$ cat config.mk
export PLATFORM = ihp-sg13g2
export DESIGN_NAME = serial_subtractor
export DESIGN_NICKNAME = d
export VERILOG_FILES = /design/src/rtl/serial_subtractor.sv
export SDC_FILE = /design/constraint.sdc
export NUM_CORES = 1
export LEC_CHECK = 0
export ABC_CLOCK_PERIOD_IN_PS = 1000
export BUFFER_PORTS_ARGS = -buffer_cell sg13g2_buf_1
export CORE_MARGIN = 30
export CORE_UTILIZATION = 45
export CTS_BUF_LIST = sg13g2_buf_8
export DETAILED_ROUTE_END_ITERATION = 6
export PLACE_DENSITY_LB_ADDON = 0.08
export SLEW_MARGIN = 40
export SYNTH_ARGS = -nofsm -noshare
export SYNTH_HDL_FRONTEND = slang
export SYNTH_SLANG_ARGS = --single-unit
$ cat constraint.sdc
create_clock -name clk -period 1 [get_ports clk]
set_input_delay 0.1 -clock clk [delete_from_list [all_inputs] [get_ports clk]]
set_output_delay 0.1 -clock clk [all_outputs]
set_load 0.03 [all_outputs]
$ cat src/rtl/serial_subtractor.sv
// serial_subtractor
//   Bit-serial unsigned subtractor, diff = a - b (mod 2^WIDTH), processed
//   LSB first at one bit per clock. Trades latency for a one-bit datapath.
//
// Ports:
//   clk        rising-edge clock
//   rst_n      synchronous active-low reset
//   in_valid   a/b operand pair is valid
//   in_ready   block can accept operands (high only in IDLE)
//   a, b       minuend / subtrahend, unsigned
//   out_valid  diff/borrow are valid (high only in DONE)
//   out_ready  consumer accepts the result
//   diff       (a - b) mod 2^WIDTH, holds last completed result
//   borrow     1 when a < b, registered together with diff
//
// Handshake: a transfer happens on a rising edge where valid and ready are
// both high. The producer keeps payload stable while valid is high and not
// yet accepted. in_ready and out_valid are registered and depend only on the
// FSM state, so neither channel has a combinational path to the other.
module serial_subtractor #(
  parameter int WIDTH = 4
) (
  input  logic             clk,
  input  logic             rst_n,
  input  logic             in_valid,
  output logic             in_ready,
  input  logic [WIDTH-1:0] a,
  input  logic [WIDTH-1:0] b,
  output logic             out_valid,
  input  logic             out_ready,
  output logic [WIDTH-1:0] diff,
  output logic             borrow
);

  localparam int CW = $clog2(WIDTH + 1);

  typedef enum logic [1:0] {
    IDLE = 2'd0,
    RUN  = 2'd1,
    DONE = 2'd2
  } state_t;

  state_t           state;
  logic [WIDTH-1:0] a_sh;
  logic [WIDTH-1:0] b_sh;
  logic [WIDTH-1:0] res;
  logic [WIDTH-1:0] res_next;
  logic [CW-1:0]    cnt;
  logic             br;
  logic             d_bit;
  logic             br_next;
  logic             last_bit;

  // One full-subtractor bit slice working on the operand LSBs.
  always_comb begin
    d_bit    = a_sh[0] ^ b_sh[0] ^ br;
    br_next  = (~a_sh[0] & b_sh[0]) | (~(a_sh[0] ^ b_sh[0]) & br);
    // Result bits enter at the MSB so that after WIDTH shifts the first
    // (LSB) difference bit has reached position 0.
    res_next = res >> 1;
    res_next[WIDTH-1] = d_bit;
    last_bit = (cnt == CW'(WIDTH - 1));
  end

  always_ff @(posedge clk) begin
    if (!rst_n) begin
      state     <= IDLE;
      in_ready  <= 1'b1;
      out_valid <= 1'b0;
      diff      <= '0;
      borrow    <= 1'b0;
      cnt       <= '0;
      br        <= 1'b0;
      a_sh      <= '0;
      b_sh      <= '0;
      res       <= '0;
    end else begin
      case (state)
        IDLE: begin
          if (in_valid) begin
            a_sh     <= a;
            b_sh     <= b;
            cnt      <= '0;
            br       <= 1'b0;
            in_ready <= 1'b0;
            state    <= RUN;
          end
        end
        RUN: begin
          a_sh <= a_sh >> 1;
          b_sh <= b_sh >> 1;
          res  <= res_next;
          br   <= br_next;
          cnt  <= cnt + 1'b1;
          if (last_bit) begin
            // Publish the finished result straight from the bit slice so
            // diff/borrow are already valid on the first DONE cycle.
            diff      <= res_next;
            borrow    <= br_next;
            out_valid <= 1'b1;
            state     <= DONE;
          end
        end
        DONE: begin
          if (out_ready) begin
            out_valid <= 1'b0;
            in_ready  <= 1'b1;
            state     <= IDLE;
          end
        end
        default: begin
          out_valid <= 1'b0;
          in_ready  <= 1'b1;
          state     <= IDLE;
        end
      endcase
    end
  end

endmodule

==> impl_metrics.py, run 1 <==
metrics = {
    "cts": {
        "cts_buffers": 5,
        "cts_tree": "built",
        "clk-insertion-delay-late_ps": 140,
        "path_clk_slew_ps": 30,
        "cts_sinks": 24,
        "clockBufferDepth": 2,
        "h-tree-depth": 2,
        "cts_root_buf": "buf_8",
        "holdBufCountCts": 0,
    },
    "die": {
        "fp.dieW_um": 130.2,
        "coreArea_mm2": 0.004736,
        "nWellTaps": 0,
        "die_y_um": 130.2,
        "start_util_pct": 46.86,
        "ios": 19,
        "fp-row-count": 18,
        "dieArea_mm2": 0.01696,
    },
    "place": {
        "dpl-instance-area_mm2": 0.002531,
        "dp.cells": 161,
        "place_hpwl_mm": 2.881,
        "gp_congestion": 0.4943,
        "placement.io_buffers": 18,
    },
    "detailed_routing": {
        "dr.pass1.iters": 4,
        "wl_per_cell_um": 21.69,
        "dr.first_iter.drc_count": 16,
        "vias": 872,
        "routed_via_density": 5.190,
        "drcViolationCount": 0,
        "ant_nets": 0,
        "routed_wl_mm": 3.644,
    },
    "power_and_ir_drop": {
        "p_leak_nw": 139.8,
        "powerDensity_mw_per_mm2": 789.3,
        "vdd_drop_max_mv": 5.780,
    },
    "finish": {
        "layout-drive-gt1-share_pct": 8.333,
        "final_cell_mix": "buf_1, tiehi, dfrbpq_1",
        "stdcell_count": 168,
        "final_common_cell": "buf_1",
        "diodes": 0,
        "n_fill_cell": 277,
        "final_cell_area_mm2": 0.002674,
        "nNetsFinal": 182,
        "synthToLayoutAreaGrowth_pct": 20.52,
        "final_util_pct": 56.48,
    },
    "grt": {
        "grt_pass1_vias": 921,
        "antenna_found_initial": 0,
        "grt_max_degree": 9,
        "grt_pass1_wl_mm": 5.839,
        "grt_usage_pct": 3.107,
        "gr-total-overflow": 0,
    },
    "worst_setup_path": {
        "start_kind": "flip-flop",
        "path_max_fanout": 5,
        "endpoint_kind": "flip-flop",
        "timing.rr.end": "b_sh[1]",
        "max_stage_delay_ps": 230,
        "path_cells": "inv_1 -> a21o_1 -> buf_1 -> mux2_1 -> and2_1",
        "reg2reg_depth": 5,
        "crit_type": "reg -> reg",
        "crit_arrival_ps": 950,
        "ff2ff_setup_slack_ps": 80,
        "cp.required_ps": 1030,
        "slowest_stage": "dfrbpq_1",
        "r2r_start": "state[0]",
    },
    "timing": {
        "final.min_clock_period_ps": 924.3,
        "tightest_slew_ps": 150.3,
        "fin_tns_setup_ps": 0,
        "relSlewSlack_pct": 94.01,
        "period_share_pct": 92.43,
        "rsz0062_at_grt": "false",
        "slew_violations": 0,
        "setup_viol": 0,
        "clock_skew_ps": 1.494,
        "finalHoldViolations": 0,
        "drv_fanout": 0,
        "clock.fmax_ghz": 1.082,
    },
    "yosys": {
        "ys_ff_latch": 24,
        "ys_seq_area_share_pct": 52.99,
        "syn_avg_cell_area_um2": 19.13,
        "synth_area_mm2": 0.002219,
        "yosysUniqueCellTypes": 22,
        "synth_warnings": 1,
        "synthFlopType": "dfrbpq_1",
        "syn_inst": 116,
    },
    "worst_hold_path": {
        "min_path_cells": 4,
        "worstHoldEndpoint": "state[1]",
        "hp-class": "in -> reg",
        "min_from": "out_ready",
    },
    "run_status": {
        "status": "complete, no violations",
    },
    "job": {
        "drv_cap": 0,
    },
}
worst max-delay path: cells and delay by family, from the launching register on:
| family | cells | cell delay, ps |
|---|---|---|
| flops | 1 | 230 |
| mux | 1 | 190 |
| simple gates | 1 | 70 |
| buf+inv | 2 | 210 |
| compound gates | 1 | 120 |
Yosys cell counts (2+ instances only):
cell type | count | area, um2
dfrbpq_1 | 24 | 1176
mux2_1 | 19 | 344.7
and2_1 | 14 | 127.0
nor2b_1 | 8 | 72.58
o21ai_1 | 8 | 72.58
a22oi_1 | 5 | 54.24
nand2_1 | 5 | 36.29
nor2_1 | 5 | 36.29
a21oi_1 | 3 | 27.22
buf_1 | 3 | 21.77
inv_1 | 3 | 16.33
nand2b_1 | 3 | 27.22
nand3_1 | 3 | 27.22
a21o_1 | 2 | 25.40
buf_4 | 2 | 29.03
nand2b_2 | 2 | 29.03
xnor2_1 | 2 | 29.03
report_power, final:
group,switching [mW],internal (mW)
clock,0.226,0.368
sequential,0.0182,1.34
combinational,0.0741,0.0828
total,0.319,1.79
state kept, by name, summed over array words and instances (netlist names):
name,flops
cnt,3
state,2
out_valid,1
br,1
borrow,1
res,3
b_sh,4
diff,4
a_sh,4
in_ready,1
repair_timing:
action | in CTS | in global routing
endpoints found under the setup margin | 0 | 2
resized for setup | 0 | 1
setup buffers | 0 | 2
metrics by stage:
stage	hold slack [ps]	power, mW	setup slack [ps]
global placement	284.5	1.518	96.70
finish	220.1	2.111	75.72
CTS	205.4	2.123	40.92
detailed placement	288.4	1.521	51.58
global route	235.4	2.177	24.18
floorplan	252.7	1.490	84.61
layout make-up:
cell class	instances	area (um2)	share of cell area, %
sequential	24	1178	44.03
timing repair buffer	31	252.2	9.430
multi-input combinational	81	936.2	35.01
inverter	3	16.33	0.6106
clock buffer	5	117.9	4.410
tie	24	174.2	6.513
metal layers:
| metal | wire (um) | part of all wire (%) | vias to the layer above | track usage (%) |
|---|---|---|---|---|
| Metal1 | - | - | 497 | - |
| Metal2 | 1954 | 54 | 369 | 7.374 |
| Metal3 | 1672 | 46 | 6 | 5.276 |
| Metal4 | 17 | 0.47 | 0 | 0 |
| Metal5 | 0 | 0 | - | 0 |
how the worst max path moves through the flow:
stage                         from       to  slack (ps)  depth (start not counted)
final                     state[0]  b_sh[1]          80                          5
after global routing      state[0]  b_sh[1]          20                          5
after CTS                 state[1]   res[1]          40                          4
after detailed placement  state[1]   res[1]          50                          4
after global placement    state[1]   res[2]         100                          4
after floorplan           state[0]   borrow          80                          5
cells by family after synthesis:
logic type             Yosys count  synth area share (%)
AND/OR/NAND/NOR                 42                 17.25
flip-flops                      24                 52.99
multiplexers                    19                 15.54
AO/OA/AOI/OAI                   18                 8.087
buffers and inverters           10                 4.498
XOR/XNOR                         2                 1.308
other                            1                0.3271
Power figures use the tool's default switching activity.
==> run 2: changes to the inputs <==
--- a/config.mk
+++ b/config.mk
@@ -5,7 +5,7 @@
 export SDC_FILE = /design/constraint.sdc
 export NUM_CORES = 1
 export LEC_CHECK = 0
-export ABC_CLOCK_PERIOD_IN_PS = 1000
+export ABC_CLOCK_PERIOD_IN_PS = 800
 export BUFFER_PORTS_ARGS = -buffer_cell sg13g2_buf_1
 export CORE_MARGIN = 30
 export CORE_UTILIZATION = 45
==> constraint.sdc (replaced) <==
create_clock -name clk -period 0.8 [get_ports clk]
set_input_delay 0 -clock clk [delete_from_list [all_inputs] [get_ports clk]]
set_output_delay 0 -clock clk [all_outputs]
set_load 0.03 [all_outputs]
==> run 2 against run 1 <==
Effect of this change: first-iteration DRC count rose to 2.6 times the previous value; routed wire length grew 8.0%; largest cell class unchanged; die area unchanged; worst hold slack lost 150 ps; the flow now finishes with violations (setup timing); critical path type unchanged; count of clock-buffer cells in the layout did not move; combinational power is 48% higher; critical endpoint unchanged; core utilization up 4.2 points; critical path depth stayed put; non-clock buffer count is 12 higher; sequential share of layout area shrank 2.9 points; register-to-register slack worse by 170 ps.
==> impl_metrics.py, run 2 (synthesized netlist as in run 1, its figures left out) <==
metrics = {
    "die": {
        "dieArea_mm2": 0.01696,
        "start_util_pct": 46.86,
        "die_y_um": 130.2,
        "ios": 19,
        "nWellTaps": 0,
        "coreArea_mm2": 0.004736,
        "fp-row-count": 18,
        "fp.dieW_um": 130.2,
    },
    "worst_setup_path": {
        "worstSetupEndpoint": "b_sh[1]",
        "timing.rr.end": "b_sh[1]",
        "crit_family": "simple AND/OR/NAND/NOR gates",
        "start_kind": "flip-flop",
        "crit_arrival_ps": 920,
        "slowest_stage": "dfrbpq_2",
        "worst-path-buf-inv": 1,
        "max_stage_delay_ps": 200,
        "r2r_start": "state[1]",
        "path_max_fanout": 4,
        "crit_type": "reg -> reg",
        "crit_top_cell": "mux2_1",
        "cp.required_ps": 830,
        "path_cells": "nand2b_2 -> buf_8 -> mux2_1 -> mux2_1 -> and2_1",
        "crit_start": "state[1]",
        "endpoint_kind": "flip-flop",
        "reg2reg_depth": 5,
        "ff2ff_setup_slack_ps": -90,
        "path_depth": 5,
    },
    "cts": {
        "holdBufCountCts": 0,
        "path_clk_slew_ps": 30,
        "cts_root_buf": "buf_8",
        "cts_buffers": 5,
        "clockBufferDepth": 2,
        "cts_tree": "built",
        "h-tree-depth": 2,
        "clk-insertion-delay-late_ps": 140,
        "cts_sinks": 24,
    },
    "power_and_ir_drop": {
        "powerDensity_mw_per_mm2": 934.1,
        "seq_power_share_pct": 63.3,
        "power.internal_mw": 2.266,
        "p_leak_nw": 134.2,
        "total_power_mw": 2.683,
        "vdd_drop_max_mv": 6.147,
        "combPwrFrac_pct": 8.6,
        "switching_share_pct": 15.52,
        "clockPowerShare_pct": 28.1,
        "p_sw_mw": 0.4164,
    },
    "detailed_routing": {
        "wl_per_cell_um": 21.87,
        "routed-wl-metal3_mm": 1.628,
        "routed_wl_mm": 3.937,
        "dr.first_iter.drc_count": 41,
        "wl_metal2_mm": 2.250,
        "dr.pass1.iters": 4,
        "ant_nets": 0,
        "routed_via_density": 5.033,
        "wl_metal4_um": 57,
        "drcViolationCount": 0,
        "vias": 906,
    },
    "run_status": {
        "violations": "setup timing",
        "status": "finished, violations left",
    },
    "timing": {
        "tightest_slew_ps": 147.1,
        "relSlewSlack_pct": 94.13,
        "setup_viol": 22,
        "fin_tns_setup_ps": -1156,
        "finalHoldViolations": 0,
        "period_share_pct": 111.7,
        "fin_ws_ps": -93.70,
        "clock.fmax_ghz": 1.119,
        "drv_fanout": 0,
        "final.min_clock_period_ps": 893.7,
        "clock_skew_ps": 1.442,
        "slew_violations": 0,
        "rsz0062_at_grt": "true",
    },
    "grt": {
        "grt_usage_pct": 3.292,
        "grt.busiest_layer": "Metal2",
        "use_metal2_pct": 8.507,
        "antenna_found_initial": 0,
        "metal3_usage_pct": 5.051,
        "grt_max_degree": 9,
        "metal4_usage_pct": 0,
        "gr-total-overflow": 0,
        "grt_pass1_vias": 950,
        "grt_pass1_wl_mm": 6.184,
    },
    "finish": {
        "final_common_cell": "buf_1",
        "synthToLayoutAreaGrowth_pct": 29.44,
        "nNetsFinal": 194,
        "final_cell_mix": "buf_1, tiehi, dfrbpq_1",
        "diodes": 0,
        "final_cell_area_mm2": 0.002872,
        "reg_top3": "a_sh (4), b_sh (4), diff (4)",
        "final_util_pct": 60.65,
        "layout-drive-gt1-share_pct": 15.56,
        "n_fill_cell": 251,
    },
    "job": {
        "drv_cap": 0,
    },
    "place": {
        "placement.io_buffers": 18,
        "dp_slack_ps": -142.5,
        "gp_congestion": 0.4817,
        "place_hpwl_mm": 2.948,
        "dpl-instance-area_mm2": 0.002595,
    },
    "worst_hold_path": {
        "hp-class": "in -> reg",
    },
}
run 2: per-layer routing:
metal | vias up | part of all wire [%]
Metal5 | - | 0
Metal1 | 519 | -
Metal4 | 0 | 1.4
Metal2 | 375 | 57
Metal3 | 12 | 41
run 2: how the worst min path moves through the flow:
stage               from       end  slack (ps)  depth (start not counted)
4_1_cts            rst_n   a_sh[3]          60                          2
6_report           rst_n   a_sh[3]          70                          2
3_3_place_gp       rst_n   a_sh[3]         210                          2
3_5_place_dp       rst_n   a_sh[3]         210                          2
2_1_floorplan  out_ready  state[1]         150                          3
5_1_grt            rst_n   a_sh[3]          70                          2
run 2: cell type report:
cell class / instances / area [um2] / share of cell area, %
flip-flops and latches: 24 / 1181 / 41.12
multi-input cells: 81 / 961.6 / 33.48
repair buffers: 43 / 415.5 / 14.47
tie cells: 24 / 174.2 / 6.064
clock buffers: 5 / 117.9 / 4.106
inverters: 3 / 21.77 / 0.7581
run 2: power by group through the flow:
stage | logic, mW | clock network [mW] | registers, mW
floorplan | 0.161 | 0 | 1.71
global placement | 0.192 | 0 | 1.71
detailed placement | 0.193 | 0 | 1.71
CTS | 0.222 | 0.781 | 1.70
global route | 0.253 | 0.820 | 1.70
finish | 0.232 | 0.753 | 1.70
run 2: repair_timing:
action,CTS,global route
pin swaps,4,2
setup endpoints to repair,21,24
setup buffers,5,2
endpoints found under the hold margin,0,0
resized for setup,13,13
run 2: worst reg2reg max path, stage delays in order, from the launching register on:
cell	delay (ps)
dfrbpq_2	200
nand2b_2	160
buf_8	110
mux2_1	130
mux2_1	100
and2_1	80
run 2: per-stage QoR:
stage | hold WS [ps] | cells
2_1_floorplan | 152.5 | 139
3_3_place_gp | 212.7 | 170
3_5_place_dp | 212.8 | 170
4_1_cts | 61.45 | 180
5_1_grt | 69.30 | 180
6_report | 66.82 | 180
==> run 3: changes to the inputs <==
--- a/config.mk
+++ b/config.mk
@@ -5,12 +5,13 @@
 export SDC_FILE = /design/constraint.sdc
 export NUM_CORES = 1
 export LEC_CHECK = 0
-export ABC_CLOCK_PERIOD_IN_PS = 800
+export ABC_CLOCK_PERIOD_IN_PS = 920
 export BUFFER_PORTS_ARGS = -buffer_cell sg13g2_buf_1
 export CORE_MARGIN = 30
 export CORE_UTILIZATION = 45
 export CTS_BUF_LIST = sg13g2_buf_8
 export DETAILED_ROUTE_END_ITERATION = 6
+export MAX_ROUTING_LAYER = Metal4
 export PLACE_DENSITY_LB_ADDON = 0.08
 export SLEW_MARGIN = 40
 export SYNTH_ARGS = -nofsm -noshare
==> constraint.sdc (replaced) <==
create_clock -name clk -period 0.92 [get_ports clk]
set_input_delay 0 -clock clk [delete_from_list [all_inputs] [get_ports clk]]
set_output_delay 0 -clock clk [all_outputs]
set_load 0.03 [all_outputs]
==> run 3 against run 2 <==
Effect of this change: the flow now finishes without violations; non-clock buffer count shrank 6; critical path type unchanged; setup slack gained 140 ps; cell count shrank 3.3%; maximum frequency grew 2.5%; count of clock-buffer cells in the layout is the same.
==> impl_metrics.py, run 3 (synthesized netlist as in run 1, its figures left out) <==
metrics = {
    "finish": {
        "final_util_pct": 57.55,
        "reg_top3": "a_sh (4), b_sh (4), diff (4)",
        "stdcell_count": 174,
        "layout-drive-gt1-share_pct": 8.621,
        "final_cell_mix": "buf_1, tiehi, dfrbpq_1",
        "nNetsFinal": 188,
        "diodes": 0,
        "final_cell_area_mm2": 0.002725,
        "final_common_cell": "buf_1",
        "synthToLayoutAreaGrowth_pct": 22.81,
    },
    "grt": {
        "grt_max_degree": 9,
        "antenna_found_initial": 0,
        "grt_pass1_vias": 915,
        "grt_pass1_wl_mm": 5.810,
        "gr-total-overflow": 0,
        "grt_usage_pct": 4.390,
    },
    "detailed_routing": {
        "dr.pass1.iters": 4,
        "ant_nets": 0,
        "wl_per_cell_um": 22.05,
        "routed_via_density": 5.207,
        "wl_metal2_mm": 2.112,
        "dr.first_iter.drc_count": 101,
        "drcViolationCount": 0,
        "wl_metal4_um": 51,
        "routed-wl-metal3_mm": 1.672,
        "vias": 906,
        "routed_wl_mm": 3.837,
    },
    "place": {
        "dpl-instance-area_mm2": 0.002560,
        "gp_congestion": 0.6119,
        "dp_slack_ps": -21.29,
        "placement.io_buffers": 18,
        "place_hpwl_mm": 2.991,
        "dp.cells": 164,
    },
    "worst_setup_path": {
        "crit_arrival_ps": 900,
        "crit_type": "reg -> reg",
        "endpoint_kind": "flip-flop",
        "path_max_fanout": 8,
        "start_kind": "flip-flop",
        "cp.required_ps": 950,
    },
    "timing": {
        "fin_tns_setup_ps": 0,
        "rsz0062_at_grt": "true",
        "setup_viol": 0,
        "clock.fmax_ghz": 1.147,
        "slew_violations": 0,
        "tightest_slew_ps": 151.9,
        "clock_skew_ps": 3.171,
        "drv_fanout": 0,
        "finalHoldViolations": 0,
        "period_share_pct": 94.81,
        "relSlewSlack_pct": 93.94,
        "fin_ws_ps": 47.78,
        "final.min_clock_period_ps": 872.2,
    },
    "cts": {
        "cts_sinks": 24,
        "cts_tree": "built",
        "cts_buffers": 5,
        "h-tree-depth": 2,
        "holdBufCountCts": 0,
        "cts_root_buf": "buf_8",
        "clk-insertion-delay-late_ps": 140,
        "clockBufferDepth": 2,
        "path_clk_slew_ps": 30,
    },
    "run_status": {
        "status": "complete, no violations",
    },
    "die": {
        "fp-row-count": 18,
        "fp.dieW_um": 130.2,
        "coreArea_mm2": 0.004736,
        "die_y_um": 130.2,
        "nWellTaps": 0,
        "start_util_pct": 46.86,
        "dieArea_mm2": 0.01696,
        "ios": 19,
    },
    "power_and_ir_drop": {
        "powerDensity_mw_per_mm2": 847.5,
        "vdd_drop_max_mv": 8.584,
        "p_leak_nw": 140.4,
    },
    "job": {
        "drv_cap": 0,
    },
    "worst_hold_path": {
        "hp-class": "in -> reg",
    },
}
-- run 3: cell types whose count changed in the layout (fill, tap and decap cells not counted), moves of 2 or more --
cell     previous run  this run
buf_2               3         1
a21oi_2             3         0
buf_8              11         6
a21oi_1             0         3
buf_4               0         2
-- run 3: routing by layer --
metal   vias to the layer above  global-route usage (%)  part of all wire [%]
Metal1                      506                       -                     -
Metal2                      386                   8.006                    55
Metal3                       14                   4.990                    44
Metal4                        0                       0                   1.3
Metal5                        -                       -                     0
-- run 3: final timing paths --
| kind | start | end | slack, ps | depth (start not counted) |
|---|---|---|---|---|
| worst max-delay path | state[0] | b_sh[0] | 50 | 5 |
| worst min-delay path | out_ready | state[1] | 130 | 4 |
| worst min register to register | diff[3] | diff[3] | 290 | 2 |
| worst max register to register | state[0] | b_sh[0] | 50 | 5 |
-- run 3: worst max-delay path, stage by stage, from the launching register on --
cell and delay [ps]:
dfrbpq_2 210, inv_1 50, a21o_1 120, buf_4 130, mux2_1 170, and2_1 80
-- run 3: metrics by stage --
stage / hold WS (ps) / total power [mW]
finish: 128.9 / 2.310
floorplan: 152.7 / 1.620
detailed placement: 268.2 / 1.656
CTS: 114.7 / 2.321
global route: 126.6 / 2.374
global placement: 249.3 / 1.652
-- run 3: cell type report --
type | count | area [um2]
inverter | 3 | 16.33
clock buffer | 5 | 117.9
timing repair buffer | 37 | 301.2
tie | 24 | 174.2
fill | 255 | 2010
multi-input combinational | 81 | 936.2
sequential | 24 | 1179
-- run 3: repair_timing --
| action | in CTS | in global routing |
|---|---|---|
| hold endpoints to repair | 0 | 0 |
| gates resized for setup | 1 | 1 |
| endpoints found under the setup margin | 7 | 10 |
| setup buffers | 3 | 2 |
-- run 3: power breakdown --
part           switching, mW  internal, mW  total [mW]
Combinational         0.0830        0.0919       0.175
Clock                  0.255         0.401       0.656
Sequential            0.0203          1.46        1.48
